[src/rtl/enemy_row_ctrl_if.sv]
// Signal bundle between the enemy row controller, the VGA counters,
// the bullet module and the pixel mux.
interface enemy_row_ctrl_if #(
    parameter int N_ENEMY = 7
);
    logic               frame_tick;
    logic               restart;
    logic [9:0]         horCnt;
    logic [9:0]         verCnt;
    logic               bullet_valid;
    logic [9:0]         bullet_x;
    logic [9:0]         bullet_y;
    logic               enable;
    logic [3:0]         enemy_idx;
    logic [N_ENEMY-1:0] alive;
    logic [9:0]         posX;
    logic [9:0]         posY;
    logic               hit_pulse;
    logic               all_dead;
    logic               reached_bottom;

    modport master (
        output frame_tick, restart, horCnt, verCnt, bullet_valid, bullet_x, bullet_y,
        input  enable, enemy_idx, alive, posX, posY, hit_pulse, all_dead, reached_bottom
    );

    modport slave (
        input  frame_tick, restart, horCnt, verCnt, bullet_valid, bullet_x, bullet_y,
        output enable, enemy_idx, alive, posX, posY, hit_pulse, all_dead, reached_bottom
    );
endinterface

[src/rtl/enemy_row_ctrl.sv]
// Enemy row controller: formation sweep/drop motion, alive mask, bullet kills
// and a registered draw enable for the pixel under the VGA counters.
module enemy_row_ctrl #(
    parameter int N_ENEMY  = 7,
    parameter int BASE_X   = 31,
    parameter int BASE_Y   = 239,
    parameter int PITCH    = 24,
    parameter int HALF     = 8,
    parameter int STEP_X   = 2,
    parameter int STEP_Y   = 8,
    parameter int MAX_OFFX = 400,
    parameter int MAX_OFFY = 160
) (
    input  logic             clk,
    input  logic             rst,
    enemy_row_ctrl_if.slave  bus
);

    localparam logic [10:0] HALF_W     = 11'(HALF);
    localparam logic [10:0] STEP_X_W   = 11'(STEP_X);
    localparam logic [10:0] STEP_Y_W   = 11'(STEP_Y);
    localparam logic [10:0] MAX_OFFX_W = 11'(MAX_OFFX);
    localparam logic [10:0] MAX_OFFY_W = 11'(MAX_OFFY);
    localparam logic [9:0]  STEP_X_P   = 10'(STEP_X);
    localparam logic [9:0]  MAX_OFFY_P = 10'(MAX_OFFY);
    localparam logic [N_ENEMY-1:0] ALL_ALIVE = {N_ENEMY{1'b1}};
    localparam logic [N_ENEMY-1:0] NONE      = {N_ENEMY{1'b0}};
    localparam logic [N_ENEMY-1:0] ONE       = N_ENEMY'(1'b1);

    typedef enum logic [1:0] {
        MOVE_R = 2'd0,
        DROP_L = 2'd1,
        MOVE_L = 2'd2,
        DROP_R = 2'd3
    } state_t;

    state_t             state_r;
    state_t             nextState_s;
    logic [9:0]         posX_r;
    logic [9:0]         posY_r;
    logic [9:0]         nextPosX_s;
    logic [9:0]         nextPosY_s;
    logic [10:0]        dropSum_s;
    logic               setBottom_s;
    logic [N_ENEMY-1:0] alive_r;
    logic [N_ENEMY-1:0] drawMatch_s;
    logic [N_ENEMY-1:0] shotMatch_s;
    logic [N_ENEMY-1:0] shotOne_s;
    logic               drawHit_s;
    logic [3:0]         drawIdx_s;
    logic               shotHit_s;
    logic               allDead_s;
    logic               enable_r;
    logic [3:0]         enemyIdx_r;
    logic               hitPulse_r;
    logic               reachedBottom_r;

    // Lower bounds are written as coord+HALF >= centre so nothing underflows.
    function automatic logic inBox(input logic [9:0] px, input logic [9:0] py,
                                   input int idx, input logic [9:0] offX,
                                   input logic [9:0] offY);
        logic [10:0] cx;
        logic [10:0] cy;
        logic [10:0] x;
        logic [10:0] y;
        cx = 11'(BASE_X + idx * PITCH) + {1'b0, offX};
        cy = 11'(BASE_Y) + {1'b0, offY};
        x  = {1'b0, px};
        y  = {1'b0, py};
        return (x + HALF_W >= cx) && (x <= cx + HALF_W) &&
               (y + HALF_W >= cy) && (y <= cy + HALF_W);
    endfunction

    function automatic logic [3:0] lowestSet(input logic [N_ENEMY-1:0] v);
        logic [3:0] idx;
        idx = 4'd0;
        for (int i = N_ENEMY - 1; i >= 0; i--) begin
            if (v[i]) begin
                idx = 4'(i);
            end
        end
        return idx;
    endfunction

    assign allDead_s = (alive_r == NONE);

    // Per-enemy box matches for the current pixel and the bullet, old offsets.
    always_comb begin
        drawMatch_s = NONE;
        shotMatch_s = NONE;
        for (int i = 0; i < N_ENEMY; i++) begin
            drawMatch_s[i] = alive_r[i] &
                             inBox(bus.horCnt, bus.verCnt, i, posX_r, posY_r);
            shotMatch_s[i] = bus.bullet_valid & alive_r[i] &
                             inBox(bus.bullet_x, bus.bullet_y, i, posX_r, posY_r);
        end
    end

    // Lowest-index priority: isolate the least significant matching bit.
    always_comb begin
        drawHit_s = (drawMatch_s != NONE);
        drawIdx_s = lowestSet(drawMatch_s);
        shotHit_s = (shotMatch_s != NONE);
        shotOne_s = shotMatch_s & (~shotMatch_s + ONE);
    end

    // Movement next-state: one step per frame tick, frozen once the row is empty.
    always_comb begin
        nextState_s = state_r;
        nextPosX_s  = posX_r;
        nextPosY_s  = posY_r;
        setBottom_s = 1'b0;
        dropSum_s   = {1'b0, posY_r} + STEP_Y_W;
        if (bus.frame_tick && !allDead_s) begin
            case (state_r)
                MOVE_R: begin
                    if (({1'b0, posX_r} + STEP_X_W) > MAX_OFFX_W) begin
                        nextState_s = DROP_L;
                    end else begin
                        nextPosX_s = posX_r + STEP_X_P;
                    end
                end
                MOVE_L: begin
                    if (posX_r < STEP_X_P) begin
                        nextState_s = DROP_R;
                    end else begin
                        nextPosX_s = posX_r - STEP_X_P;
                    end
                end
                DROP_L, DROP_R: begin
                    if (dropSum_s >= MAX_OFFY_W) begin
                        nextPosY_s  = MAX_OFFY_P;
                        setBottom_s = 1'b1;
                    end else begin
                        nextPosY_s  = dropSum_s[9:0];
                    end
                    nextState_s = (state_r == DROP_L) ? MOVE_L : MOVE_R;
                end
                default: begin
                    nextState_s = MOVE_R;
                end
            endcase
        end else begin
            nextState_s = state_r;
        end
    end

    // Formation state register; restart returns to origin like reset.
    always_ff @(posedge clk or posedge rst) begin
        if (rst) begin
            state_r <= MOVE_R;
            posX_r  <= 10'd0;
            posY_r  <= 10'd0;
        end else if (bus.restart) begin
            state_r <= MOVE_R;
            posX_r  <= 10'd0;
            posY_r  <= 10'd0;
        end else begin
            state_r <= nextState_s;
            posX_r  <= nextPosX_s;
            posY_r  <= nextPosY_s;
        end
    end

    // Alive mask, kill pulse, bottom flag and registered draw outputs.
    always_ff @(posedge clk or posedge rst) begin
        if (rst) begin
            alive_r         <= ALL_ALIVE;
            hitPulse_r      <= 1'b0;
            reachedBottom_r <= 1'b0;
            enable_r        <= 1'b0;
            enemyIdx_r      <= 4'd0;
        end else if (bus.restart) begin
            alive_r         <= ALL_ALIVE;
            hitPulse_r      <= 1'b0;
            reachedBottom_r <= 1'b0;
            enable_r        <= 1'b0;
            enemyIdx_r      <= 4'd0;
        end else begin
            alive_r         <= alive_r & ~shotOne_s;
            hitPulse_r      <= shotHit_s;
            reachedBottom_r <= reachedBottom_r | setBottom_s;
            enable_r        <= drawHit_s;
            enemyIdx_r      <= drawIdx_s;
        end
    end

    assign bus.enable         = enable_r;
    assign bus.enemy_idx      = enemyIdx_r;
    assign bus.alive          = alive_r;
    assign bus.posX           = posX_r;
    assign bus.posY           = posY_r;
    assign bus.hit_pulse      = hitPulse_r;
    assign bus.all_dead       = allDead_s;
    assign bus.reached_bottom = reachedBottom_r;

endmodule

[src/flat_wrapper.sv]
// flat-port wrapper written by rule: the top's interface ports become plain ports
module enemy_row_ctrl_flat 
#(
    parameter int N_ENEMY  = 7,
    parameter int BASE_X   = 31,
    parameter int BASE_Y   = 239,
    parameter int PITCH    = 24,
    parameter int HALF     = 8,
    parameter int STEP_X   = 2,
    parameter int STEP_Y   = 8,
    parameter int MAX_OFFX = 400,
    parameter int MAX_OFFY = 160
)
  (clk, rst, bus_frame_tick, bus_restart, bus_horCnt, bus_verCnt, bus_bullet_valid, bus_bullet_x, bus_bullet_y, bus_enable, bus_enemy_idx, bus_alive, bus_posX, bus_posY, bus_hit_pulse, bus_all_dead, bus_reached_bottom);
  enemy_row_ctrl_if #(.N_ENEMY(N_ENEMY)) bus_i ();
  input  logic clk;
  input  logic rst;
  input wire logic [$bits(bus_i.frame_tick)-1:0] bus_frame_tick;
  input wire logic [$bits(bus_i.restart)-1:0] bus_restart;
  input wire logic [$bits(bus_i.horCnt)-1:0] bus_horCnt;
  input wire logic [$bits(bus_i.verCnt)-1:0] bus_verCnt;
  input wire logic [$bits(bus_i.bullet_valid)-1:0] bus_bullet_valid;
  input wire logic [$bits(bus_i.bullet_x)-1:0] bus_bullet_x;
  input wire logic [$bits(bus_i.bullet_y)-1:0] bus_bullet_y;
  output wire logic [$bits(bus_i.enable)-1:0] bus_enable;
  output wire logic [$bits(bus_i.enemy_idx)-1:0] bus_enemy_idx;
  output wire logic [$bits(bus_i.alive)-1:0] bus_alive;
  output wire logic [$bits(bus_i.posX)-1:0] bus_posX;
  output wire logic [$bits(bus_i.posY)-1:0] bus_posY;
  output wire logic [$bits(bus_i.hit_pulse)-1:0] bus_hit_pulse;
  output wire logic [$bits(bus_i.all_dead)-1:0] bus_all_dead;
  output wire logic [$bits(bus_i.reached_bottom)-1:0] bus_reached_bottom;
  assign bus_i.frame_tick = bus_frame_tick;
  assign bus_i.restart = bus_restart;
  assign bus_i.horCnt = bus_horCnt;
  assign bus_i.verCnt = bus_verCnt;
  assign bus_i.bullet_valid = bus_bullet_valid;
  assign bus_i.bullet_x = bus_bullet_x;
  assign bus_i.bullet_y = bus_bullet_y;
  assign bus_enable = bus_i.enable;
  assign bus_enemy_idx = bus_i.enemy_idx;
  assign bus_alive = bus_i.alive;
  assign bus_posX = bus_i.posX;
  assign bus_posY = bus_i.posY;
  assign bus_hit_pulse = bus_i.hit_pulse;
  assign bus_all_dead = bus_i.all_dead;
  assign bus_reached_bottom = bus_i.reached_bottom;
  enemy_row_ctrl #(.N_ENEMY(N_ENEMY), .BASE_X(BASE_X), .BASE_Y(BASE_Y), .PITCH(PITCH), .HALF(HALF), .STEP_X(STEP_X), .STEP_Y(STEP_Y), .MAX_OFFX(MAX_OFFX), .MAX_OFFY(MAX_OFFY)) u_core (.clk(clk), .rst(rst), .bus(bus_i));
endmodule
[config.mk]
export PLATFORM = asap7
export DESIGN_NAME = enemy_row_ctrl_flat
export DESIGN_NICKNAME = d
export VERILOG_FILES = /design/src/rtl/enemy_row_ctrl_if.sv /design/src/rtl/enemy_row_ctrl.sv /design/src/flat_wrapper.sv
export SDC_FILE = /design/constraint.sdc
export NUM_CORES = 1
export LEC_CHECK = 0
export ABC_CLOCK_PERIOD_IN_PS = 330
export BUFFER_PORTS_ARGS = -buffer_cell BUFx4_ASAP7_75t_R
export CAP_MARGIN = 15
export CORE_ASPECT_RATIO = 0.75
export CORE_MARGIN = 2.5
export CORE_UTILIZATION = 56
export CORNER = BC
export CTS_BUF_LIST = BUFx16f_ASAP7_75t_R
export CTS_CLUSTER_SIZE = 14
export DETAILED_ROUTE_END_ITERATION = 8
export PLACE_DENSITY = 0.88
export SLEW_MARGIN = 20
export SYNTH_ARGS = -nofsm -noshare
export SYNTH_HDL_FRONTEND = slang
export SYNTH_SLANG_ARGS = --single-unit
[constraint.sdc]
# times in ps, capacitances in fF
create_clock -name clk -period 330 [get_ports clk]
set_input_delay 33 -clock clk [delete_from_list [all_inputs] [get_ports clk]]
set_output_delay 33 -clock clk [all_outputs]
set_load 1 [all_outputs]
==> flow_metrics.env, run 1 <==
export IMPL_m4_length_um=893
export IMPL_crit_chain="BUFx6f -> AO21x2 -> BUFx6f -> AO32x1 -> AO221x1 -> OA221x2 -> AO211x2 -> AO32x1 -> OR4x1 -> AND3x1 -> OR4x1 -> NAND3x1 -> OA31x2"
export IMPL_async_reset_ff_share_pct=100
export IMPL_reg2reg_depth=13
export IMPL_num_fill_cells=990
export IMPL_r2r_end="u_core.bus.hit_pulse"
export IMPL_grt_overflow=0
export IMPL_cp_num_cells=13
export IMPL_maxSlewHeadroom_pct=62.4
export IMPL_ctsRootBufferMaster="BUFx16f"
export IMPL_grt_max_degree=34
export IMPL_hold_buffers=0
export IMPL_ff2ff_setup_slack_ps=-22
export IMPL_drive_above_1_share_pct=54.4
export IMPL_path_max_fanout=11
export IMPL_diodes=0
export IMPL_worstHoldPathType="input pin to register"
export IMPL_post_place_cells=1392
export IMPL_drtIter0Drc=552
export IMPL_final_area_um2=150
export IMPL_die_x_um=22.2
export IMPL_synthSimpleGateAreaFrac_pct=26.8
export IMPL_ys_warn_count=1
export IMPL_detail_route_wl_per_cell_um=2.83
export IMPL_placed_area_um2=147
export IMPL_critPathKind="register to register"
export IMPL_ys_seq_elements=29
export IMPL_worstSkewPairLatency_ps=35
export IMPL_h_tree_depth=2
export IMPL_fin_crit_sh_pct=107
export IMPL_place_gp_congestion=0.689
export IMPL_whs_ps=24.1
export IMPL_first_pass_iters=4
export IMPL_crit_path_end_kind="register"
export IMPL_dp_slack_ps=-21.3
export IMPL_synth_area_um2=124
export IMPL_cts_made_buffers=5
export IMPL_layout_min_cycle_time_ps=352
export IMPL_cp_required_ps=349
export IMPL_worst_pin_slew_ps=120
export IMPL_cpPeakStageDelay_ps=44
export IMPL_p_sw_share_pct=39.1
export IMPL_core_um2=213
export IMPL_p_clk_share_pct=25.4
export IMPL_critPathLaunchType="register"
export IMPL_crit_start="u_core.bus.posX[2]"
export IMPL_cts_tree="built"
export IMPL_p_seq_share_pct=10.3
export IMPL_finalWorstSetupSlack_ps=-22.1
export IMPL_track_usage_pct=11.5
export IMPL_syn_avg_cell_area_um2=0.113
export IMPL_synth_xor_area_share_pct=11.6
export IMPL_clk_pin_slew_ps=9
export IMPL_io_buffers=72
export IMPL_dr_wl_m3_um=1770
export IMPL_synth_adder_area_share_pct=5.82
export IMPL_drv_cap=0
export IMPL_layout_nets=1360
export IMPL_yosysSeqAreaShare_pct=8.86
export IMPL_pwr_share_comb_pct=64.2
export IMPL_synth_cells=1095
export IMPL_power_internal_w=0.000528
export IMPL_crit_slowest_cell="DFFASRHQNx1"
export IMPL_hpwl_um=3220
export IMPL_fin_skew_ps=3.27
export IMPL_p_per_area_nw_per_um2=5790
export IMPL_yosysUniqueCellTypes=46
export IMPL_synth_comb_area_leader="compound AO/OA/AOI/OAI gates"
export IMPL_setup_violations=7
export IMPL_clockBufferDepth=2
export IMPL_initial_core_util_pct=58.3
export IMPL_fmax_ghz=2.84
export IMPL_report_final_slew_viol_count=0
export IMPL_drc=0
export IMPL_synth_compound_area_share_pct=38.1
export IMPL_final_antenna_net_count=0
export IMPL_stdcell_count=1408
export IMPL_grt_pass1_wl_um=5910
export IMPL_vdd_ir_drop_max_mv=3.22
export IMPL_arrival_ps=371
export IMPL_timing_critical_path_buf_inv=2
export IMPL_io_pins=80
export IMPL_synthFlopType="DFFASRHQNx1"
export IMPL_die_y_um=17.9
export IMPL_m2Wirelength_um=1160
export IMPL_vias_per_cell=8.86
export IMPL_cts_sinks=29
export IMPL_rr_startpoint="u_core.bus.posX[2]"
export IMPL_grt_pass1_vias=11000
export IMPL_path_delay_family="compound AO/OA/AOI/OAI gates"
export IMPL_status="finished with violations"
export IMPL_syn2layout_area_growth_pct=20.7
export IMPL_route_vias_total=12500
export IMPL_hold_viol=0
export IMPL_row_count=46
export IMPL_worstSetupEndpoint="u_core.bus.hit_pulse"
export IMPL_rsz0062_at_grt="yes"
export IMPL_drt_total_wl_um=3990
export IMPL_die_area_um2=397
export IMPL_violations="negative setup slack"
export IMPL_p_sw_w=0.000339
export IMPL_p_leak_nw=118
## kinds of logic (layout without fill, tap and decap cells)
logic type,after synthesis,after routing
compound gates,395,395
buf+inv,161,348
flops,29,29
fa+ha+maj,55,55
simple gates,363,363
xor+xnor,90,90
other cells,2,36
## metrics by stage
stage	setup TNS [ps]	total power, W	utilization [%]
CTS	-57.2	0.000856	70.3
finish	-84.4	0.000867	70.4
detailed placement	-75.0	0.000631	69.1
global route	-120	0.000884	70.4
global placement	-49.3	0.000626	69.1
floorplan	-7.28	0.000500	-
## cell type report
type / count / area [um^2] / share of cell area (%)
Tap cell: 92 / 2.68 / 1.79
Inverter: 62 / 2.76 / 1.84
Tie cell: 36 / 1.57 / 1.05
Timing Repair Buffer: 278 / 27.2 / 18.2
Multi-Input combinational cell: 903 / 103 / 68.6
Clock buffer: 5 / 1.60 / 1.07
Sequential cell: 29 / 11.0 / 7.35
Clock inverter: 3 / 0.262 / 0.175
## sequential cells by signal, indices dropped and copies added (netlist names)
register and cells:
u_core.bus.posX 9, u_core.bus.enable 1, u_core.bus.posY 5, u_core.bus.enemy_idx 3, u_core.bus.hit_pulse 1, u_core.bus.reached_bottom 1
u_core.state_r 2, u_core.bus.alive 7
## power by group through the flow
| stage | clock network, W | registers (W) | logic (W) |
|---|---|---|---|
| 2_1_floorplan | 0 | 0.0000914 | 0.000409 |
| 3_3_place_gp | 0 | 0.0000912 | 0.000535 |
| 3_5_place_dp | 0 | 0.0000912 | 0.000540 |
| 4_1_cts | 0.000221 | 0.0000897 | 0.000545 |
| 5_1_grt | 0.000226 | 0.0000896 | 0.000569 |
| 6_report | 0.000221 | 0.0000896 | 0.000557 |
## worst min-delay path by stage
stage / startpoint / end / slack [ps] / depth (start not counted)
CTS: bus_restart / u_core.bus.posY[7] / 23 / 2
finish: bus_restart / u_core.bus.enemy_idx[2] / 24 / 2
global placement: u_core.bus.alive[0] / u_core.bus.alive[0] / 43 / 1
global route: bus_restart / u_core.bus.enemy_idx[2] / 25 / 2
detailed placement: u_core.bus.alive[0] / u_core.bus.alive[0] / 44 / 1
floorplan: bus_restart / u_core.bus.alive[1] / 34 / 1
## layer usage
layer,vias up,share of wire (%),GRT usage [%]
M1,4434,-,-
M6,0,0.38,0
M2,6462,29,25.3
M7,-,0,0
M4,177,22,7.24
M5,16,3.7,2.61
M3,1381,44,21.3
## cells in the mapped netlist, types with 4 or more instances
cell type    instances  area share (%)
XOR2x2               6            0.78
DFFASRHQNx1         29             8.9
AO22x1              19             2.0
OR4x1               12            0.99
OR5x1                4            0.38
AND3x1              53             3.7
OAI22x1             12             1.4
OAI21x1             20             1.9
NAND3x1              8             1.0
BUFx6f               6            0.71
OR3x1               57             4.0
BUFx3                5            0.35
OA211x2             38             3.6
AO211x2              7             1.3
AOI211x1             5            0.71
NOR3x1               4            0.52
OA22x2              24             2.8
BUFx2               87             5.1
NOR2x1              33             2.3
AO222x2              7            0.99
INVx1               59             2.1
AO21x1             114             8.0
AOI21x1             17             1.6
MAJx2               55             5.8
AO32x1              17             1.6
NAND2x1             51             3.6
OA21x2              62             5.1
AND2x2              74             5.2
AND4x1              18             1.5
OA222x2              6            0.85
OA31x2               4            0.71
AOI22x1              5            0.59
OR2x2               46             3.2
XNOR2x2             83              11
AO221x1             29             3.4
## cells in the final DEF (no fill, tap or decap), drive strengths merged, types with 7 or more instances in the layout
| cell type | instances |
|---|---|
| AND2 | 75 |
| AND3 | 53 |
| AND4 | 18 |
| AO21 | 114 |
| AO211 | 7 |
| AO22 | 19 |
| AO221 | 29 |
| AO222 | 7 |
| AO32 | 17 |
| AOI21 | 17 |
| BUF | 283 |
| DFFASRHQN | 29 |
| INV | 65 |
| MAJ | 55 |
| NAND2 | 51 |
| NAND3 | 8 |
| NOR2 | 33 |
| OA21 | 62 |
| OA211 | 38 |
| OA22 | 24 |
| OAI21 | 20 |
| OAI22 | 12 |
| OR2 | 46 |
| OR3 | 57 |
| OR4 | 12 |
| TIEHI | 29 |
| TIELO | 7 |
| XNOR2 | 84 |
## timing repair
item                                    CTS  global route
gates resized for setup                   8             2
endpoints found under the setup margin    7             8
gates cloned                              1             0
pin swaps                                 1             3
setup buffers                             5             2
No activity file was read; power rests on OpenSTA's default activity.
==> inputs of run 2 (changes only) <==
PLACE_DENSITY = 0.77   (was 0.88)
SKIP_CTS_REPAIR_TIMING = 1   (was default)
==> flow_metrics.env, run 2 (synthesis gave the netlist of run 1 again) <==
export IMPL_status="finished with violations"
export IMPL_violations="negative setup slack"
export IMPL_clockBufferDepth=2
export IMPL_placed_area_um2=146
export IMPL_h_tree_depth=2
export IMPL_critPathKind="register to register"
export IMPL_layout_min_cycle_time_ps=353
export IMPL_drv_cap=0
export IMPL_post_place_cells=1386
export IMPL_detail_route_wl_per_cell_um=2.74
export IMPL_vdd_ir_drop_max_mv=3.55
export IMPL_layout_nets=1350
export IMPL_worstSkewPairLatency_ps=34
export IMPL_vias_per_cell=8.70
export IMPL_io_buffers=72
export IMPL_syn2layout_area_growth_pct=19.5
export IMPL_layout_commonest_cell="BUFx3"
export IMPL_grt_pass1_vias=10300
export IMPL_dr_wl_m3_um=1690
export IMPL_die_area_um2=397
export IMPL_rsz0062_at_grt="yes"
export IMPL_r2r_end="u_core.bus.enable"
export IMPL_ctsRootBufferMaster="BUFx16f"
export IMPL_cts_tree="built"
export IMPL_fin_skew_ps=2.60
export IMPL_p_per_area_nw_per_um2=5740
export IMPL_drc=0
export IMPL_grt_max_degree=34
export IMPL_cp_required_ps=349
export IMPL_drt_total_wl_um=3830
export IMPL_worst_pin_slew_ps=101
export IMPL_track_usage_pct=11.1
export IMPL_reg2reg_depth=12
export IMPL_core_um2=213
export IMPL_diodes=0
export IMPL_largest_reg_flops=9
export IMPL_drive_above_1_share_pct=53.7
export IMPL_hpwl_um=3190
export IMPL_grt_pass1_wl_um=5670
export IMPL_initial_core_util_pct=58.3
export IMPL_row_count=46
export IMPL_cts_made_buffers=5
export IMPL_report_final_slew_viol_count=0
export IMPL_worstHoldPathType="input pin to register"
export IMPL_grt_overflow=0
export IMPL_final_area_um2=148
export IMPL_first_pass_iters=4
export IMPL_path_max_fanout=9
export IMPL_p_leak_nw=116
export IMPL_m4_length_um=741
export IMPL_finalWorstSetupSlack_ps=-23.2
export IMPL_final_cell_mix="BUFx3 (171), AO21x1 (113), XNOR2x2 (83)"
export IMPL_stdcell_count=1398
export IMPL_utilization_pct=69.7
export IMPL_critPathLaunchType="register"
export IMPL_clk_pin_slew_ps=9
export IMPL_drtIter0Drc=387
export IMPL_place_gp_congestion=0.674
export IMPL_worstSetupEndpoint="u_core.bus.enable"
export IMPL_final_antenna_net_count=0
export IMPL_cts_sinks=29
export IMPL_die_x_um=22.2
export IMPL_arrival_ps=372
export IMPL_setup_violations=8
export IMPL_num_fill_cells=1162
export IMPL_crit_start="u_core.bus.posX[1]"
export IMPL_crit_path_end_kind="register"
export IMPL_ff2ff_setup_slack_ps=-23
export IMPL_fmax_ghz=2.83
export IMPL_hold_viol=0
export IMPL_die_y_um=17.9
export IMPL_maxSlewHeadroom_pct=68.5
export IMPL_io_pins=80
export IMPL_fin_crit_sh_pct=107
export IMPL_rr_startpoint="u_core.bus.posX[1]"
export IMPL_route_vias_total=12200
export IMPL_m2Wirelength_um=1300
run 2: worst max-delay path, cell delays in order, from the launching register on:
cell,delay (ps)
DFFASRHQNx1,53
BUFx3,26
AND4x1,30
OA21x2,22
XNOR2x2,27
AO21x1,18
AO221x1,22
AO32x1,21
OA211x2,27
OR5x1,34
AND3x1,19
NAND3x1,12
OA31x2,23
run 2: power by group:
part	switching [W]	internal, W	leakage, nW	total (W)
registers	0.00000280	0.0000883	3.13	0.0000911
logic	0.000255	0.000288	111	0.000543
clock network	0.0000734	0.000143	1.83	0.000217
run 2: area by class of cell:
type                            count  area (um^2)  area share (%)
Tap cell                           92         2.68            1.81
Tie cell                           36         1.57            1.06
Inverter                           62         2.76            1.86
Clock inverter                      3        0.262           0.177
Timing Repair Buffer              268         25.9            17.5
Sequential cell                    29         11.0            7.42
Clock buffer                        5         1.60            1.08
Multi-Input combinational cell    903          102            69.1
run 2: worst min-delay path by stage:
stage,end,startpoint,cells after the start,slack (ps)
floorplan,u_core.bus.alive[1],bus_restart,1,34
global placement,u_core.bus.alive[0],u_core.bus.alive[0],1,43
detailed placement,u_core.bus.alive[0],u_core.bus.alive[0],1,43
CTS,u_core.bus.posY[7],bus_restart,2,22
global route,u_core.bus.posY[7],bus_restart,2,23
finish,u_core.bus.posY[7],bus_restart,2,23
run 2: routing by layer:
| metal | vias to the layer above | GRT usage, % | part of all wire [%] |
|---|---|---|---|
| M1 | 4413 | - | - |
| M5 | 4 | 1.54 | 2.3 |
| M7 | - | 0 | 0 |
| M2 | 6479 | 26.9 | 34 |
| M4 | 103 | 5.31 | 19 |
| M3 | 1163 | 20.0 | 44 |
| M6 | 0 | 0 | 0.18 |
run 2: per-stage QoR:
| step | power (W) | hold WS [ps] | setup TNS, ps | setup slack [ps] |
|---|---|---|---|---|
| after floorplan | 0.000500 | 34.3 | -7.28 | -3.95 |
| after global placement | 0.000619 | 42.6 | -43.7 | -14.0 |
| after detailed placement | 0.000623 | 43.3 | -63.4 | -16.7 |
| after CTS | 0.000842 | 22.1 | -84.8 | -19.2 |
| after global routing | 0.000871 | 23.5 | -161 | -30.0 |
| final | 0.000851 | 22.8 | -105 | -23.2 |
==> inputs of run 3 (changes only) <==
PLACE_DENSITY = 0.92   (was 0.77)
==> flow_metrics.env, run 3 (synthesis gave the netlist of run 1 again) <==
export IMPL_r2r_end="u_core.bus.enable"
export IMPL_whs_path_depth=2
export IMPL_crit_chain="BUFx3 -> AND4x1 -> OA21x2 -> XNOR2x2 -> AO21x1 -> AO221x1 -> AO32x1 -> OA211x2 -> OR5x1 -> AND3x1 -> NAND3x1 -> OA31x2"
export IMPL_grt_pass1_vias=10700
export IMPL_violations="negative setup slack"
export IMPL_power_internal_w=0.000525
export IMPL_grt_pass1_wl_um=5780
export IMPL_drt_total_wl_um=4030
export IMPL_drc=0
export IMPL_drv_cap=0
export IMPL_m4_length_um=950
export IMPL_die_y_um=17.9
export IMPL_report_final_slew_viol_count=0
export IMPL_hpwl_um=3240
export IMPL_cts_tree="built"
export IMPL_cts_sinks=29
export IMPL_clk_pin_slew_ps=8
export IMPL_place_gp_congestion=0.699
export IMPL_syn2layout_area_growth_pct=19.8
export IMPL_io_buffers=72
export IMPL_largest_reg_flops=9
export IMPL_p_per_area_nw_per_um2=5810
export IMPL_first_pass_iters=7
export IMPL_m2Wirelength_um=1070
export IMPL_crit_slowest_cell="DFFASRHQNx1"
export IMPL_placed_area_um2=146
export IMPL_cts_made_buffers=5
export IMPL_die_x_um=22.2
export IMPL_finalWorstSetupSlack_ps=-26.8
export IMPL_path_max_fanout=7
export IMPL_final_cell_mix="BUFx3 (171), AO21x1 (111), XNOR2x2 (83)"
export IMPL_track_usage_pct=11.4
export IMPL_final_antenna_net_count=0
export IMPL_core_um2=213
export IMPL_status="finished with violations"
export IMPL_clockBufferDepth=2
export IMPL_rr_startpoint="u_core.bus.posX[2]"
export IMPL_layout_min_cycle_time_ps=357
export IMPL_worstSkewPairLatency_ps=34
export IMPL_p_total_w=0.000864
export IMPL_maxSlewHeadroom_pct=64.2
export IMPL_worst_pin_slew_ps=114
export IMPL_vdd_ir_drop_max_mv=3.30
export IMPL_diodes=0
export IMPL_io_pins=80
export IMPL_p_clk_share_pct=25.2
export IMPL_p_sw_share_pct=39.2
export IMPL_initial_core_util_pct=58.3
export IMPL_row_count=46
export IMPL_rsz0062_at_grt="yes"
export IMPL_crit_path_end_kind="register"
export IMPL_hold_viol=0
export IMPL_setup_violations=7
export IMPL_pwr_share_comb_pct=64.3
export IMPL_reg2reg_depth=12
export IMPL_dr_wl_m3_um=1830
export IMPL_critPathKind="register to register"
export IMPL_worstHoldPathType="input pin to register"
export IMPL_min_to="u_core.bus.enemy_idx[2]"
export IMPL_h_tree_depth=2
export IMPL_ff2ff_setup_slack_ps=-27
export IMPL_p_sw_w=0.000338
export IMPL_layout_commonest_cell="BUFx3"
export IMPL_ctsRootBufferMaster="BUFx16f"
export IMPL_die_area_um2=397
export IMPL_drtIter0Drc=513
export IMPL_grt_max_degree=34
export IMPL_cp_required_ps=348
export IMPL_p_seq_share_pct=10.5
export IMPL_drive_above_1_share_pct=54.1
export IMPL_cpPeakStageDelay_ps=57
export IMPL_arrival_ps=375
export IMPL_layout_nets=1351
export IMPL_route_vias_total=12700
export IMPL_whs_ps=23.0
export IMPL_final_area_um2=149
export IMPL_critPathLaunchType="register"
export IMPL_fin_crit_sh_pct=108
export IMPL_p_leak_nw=116
export IMPL_fmax_ghz=2.80
export IMPL_detail_route_wl_per_cell_um=2.88
export IMPL_worstHoldStart="bus_restart"
export IMPL_vias_per_cell=9.11
export IMPL_grt_overflow=0
export IMPL_fin_skew_ps=2.65
[run 3: cell type report]
| cell class | instances | area (um^2) |
|---|---|---|
| Multi-Input combinational cell | 903 | 103 |
| Fill cell | 923 | 64.0 |
| Timing Repair Buffer | 269 | 26.1 |
| Sequential cell | 29 | 11.0 |
| Inverter | 62 | 2.76 |
| Tap cell | 92 | 2.68 |
| Clock buffer | 5 | 1.60 |
| Tie cell | 36 | 1.57 |
| Clock inverter | 3 | 0.262 |
[run 3: critical path, delay by kind of cell, from the launching register on]
family	cells	cell delay, ps
xor+xnor	1	27
simple gates	4	93
flops	1	57
buf+inv	1	25
compound gates	6	136
[run 3: layer usage]
metal | GRT usage [%] | vias to the layer above | share of wire, %
M4 | 6.19 | 245 | 24
M6 | 0 | 0 | 0.67
M5 | 2.26 | 37 | 3.7
M7 | 0 | - | 0
M3 | 21.8 | 1596 | 45
M2 | 25.2 | 6446 | 27
M1 | - | 4415 | -
[run 3: how the worst max path moves through the flow]
stage                       start                    to  slack [ps]  depth (start not counted)
2_1_floorplan  u_core.bus.posX[3]  u_core.bus.hit_pulse          -4                         14
3_3_place_gp   u_core.bus.posX[3]  u_core.bus.hit_pulse         -12                         12
3_5_place_dp   u_core.bus.posX[3]  u_core.bus.hit_pulse         -17                         14
4_1_cts        u_core.bus.posX[3]  u_core.bus.hit_pulse         -21                         12
5_1_grt        u_core.bus.posX[2]  u_core.bus.hit_pulse         -30                         14
6_report       u_core.bus.posX[2]     u_core.bus.enable         -27                         12
[run 3: power by group through the flow]
stage | sequential (W) | clock, W | combinational, W
floorplan | 0.0000914 | 0 | 0.000409
global placement | 0.0000919 | 0 | 0.000528
detailed placement | 0.0000920 | 0 | 0.000535
CTS | 0.0000906 | 0.000217 | 0.000537
global route | 0.0000906 | 0.000223 | 0.000565
finish | 0.0000907 | 0.000218 | 0.000555
[run 3: per-stage QoR]
step                      utilization [%]  cells  TNS (ps)  setup slack [ps]
final                                69.9   1399      -118             -26.8
after floorplan                         -   1129     -7.28             -3.95
after global placement               68.6   1383     -26.3             -11.9
after global routing                 69.9   1399      -135             -29.7
after detailed placement             68.6   1383     -55.0             -16.7
after CTS                            69.5   1391     -79.5             -20.5
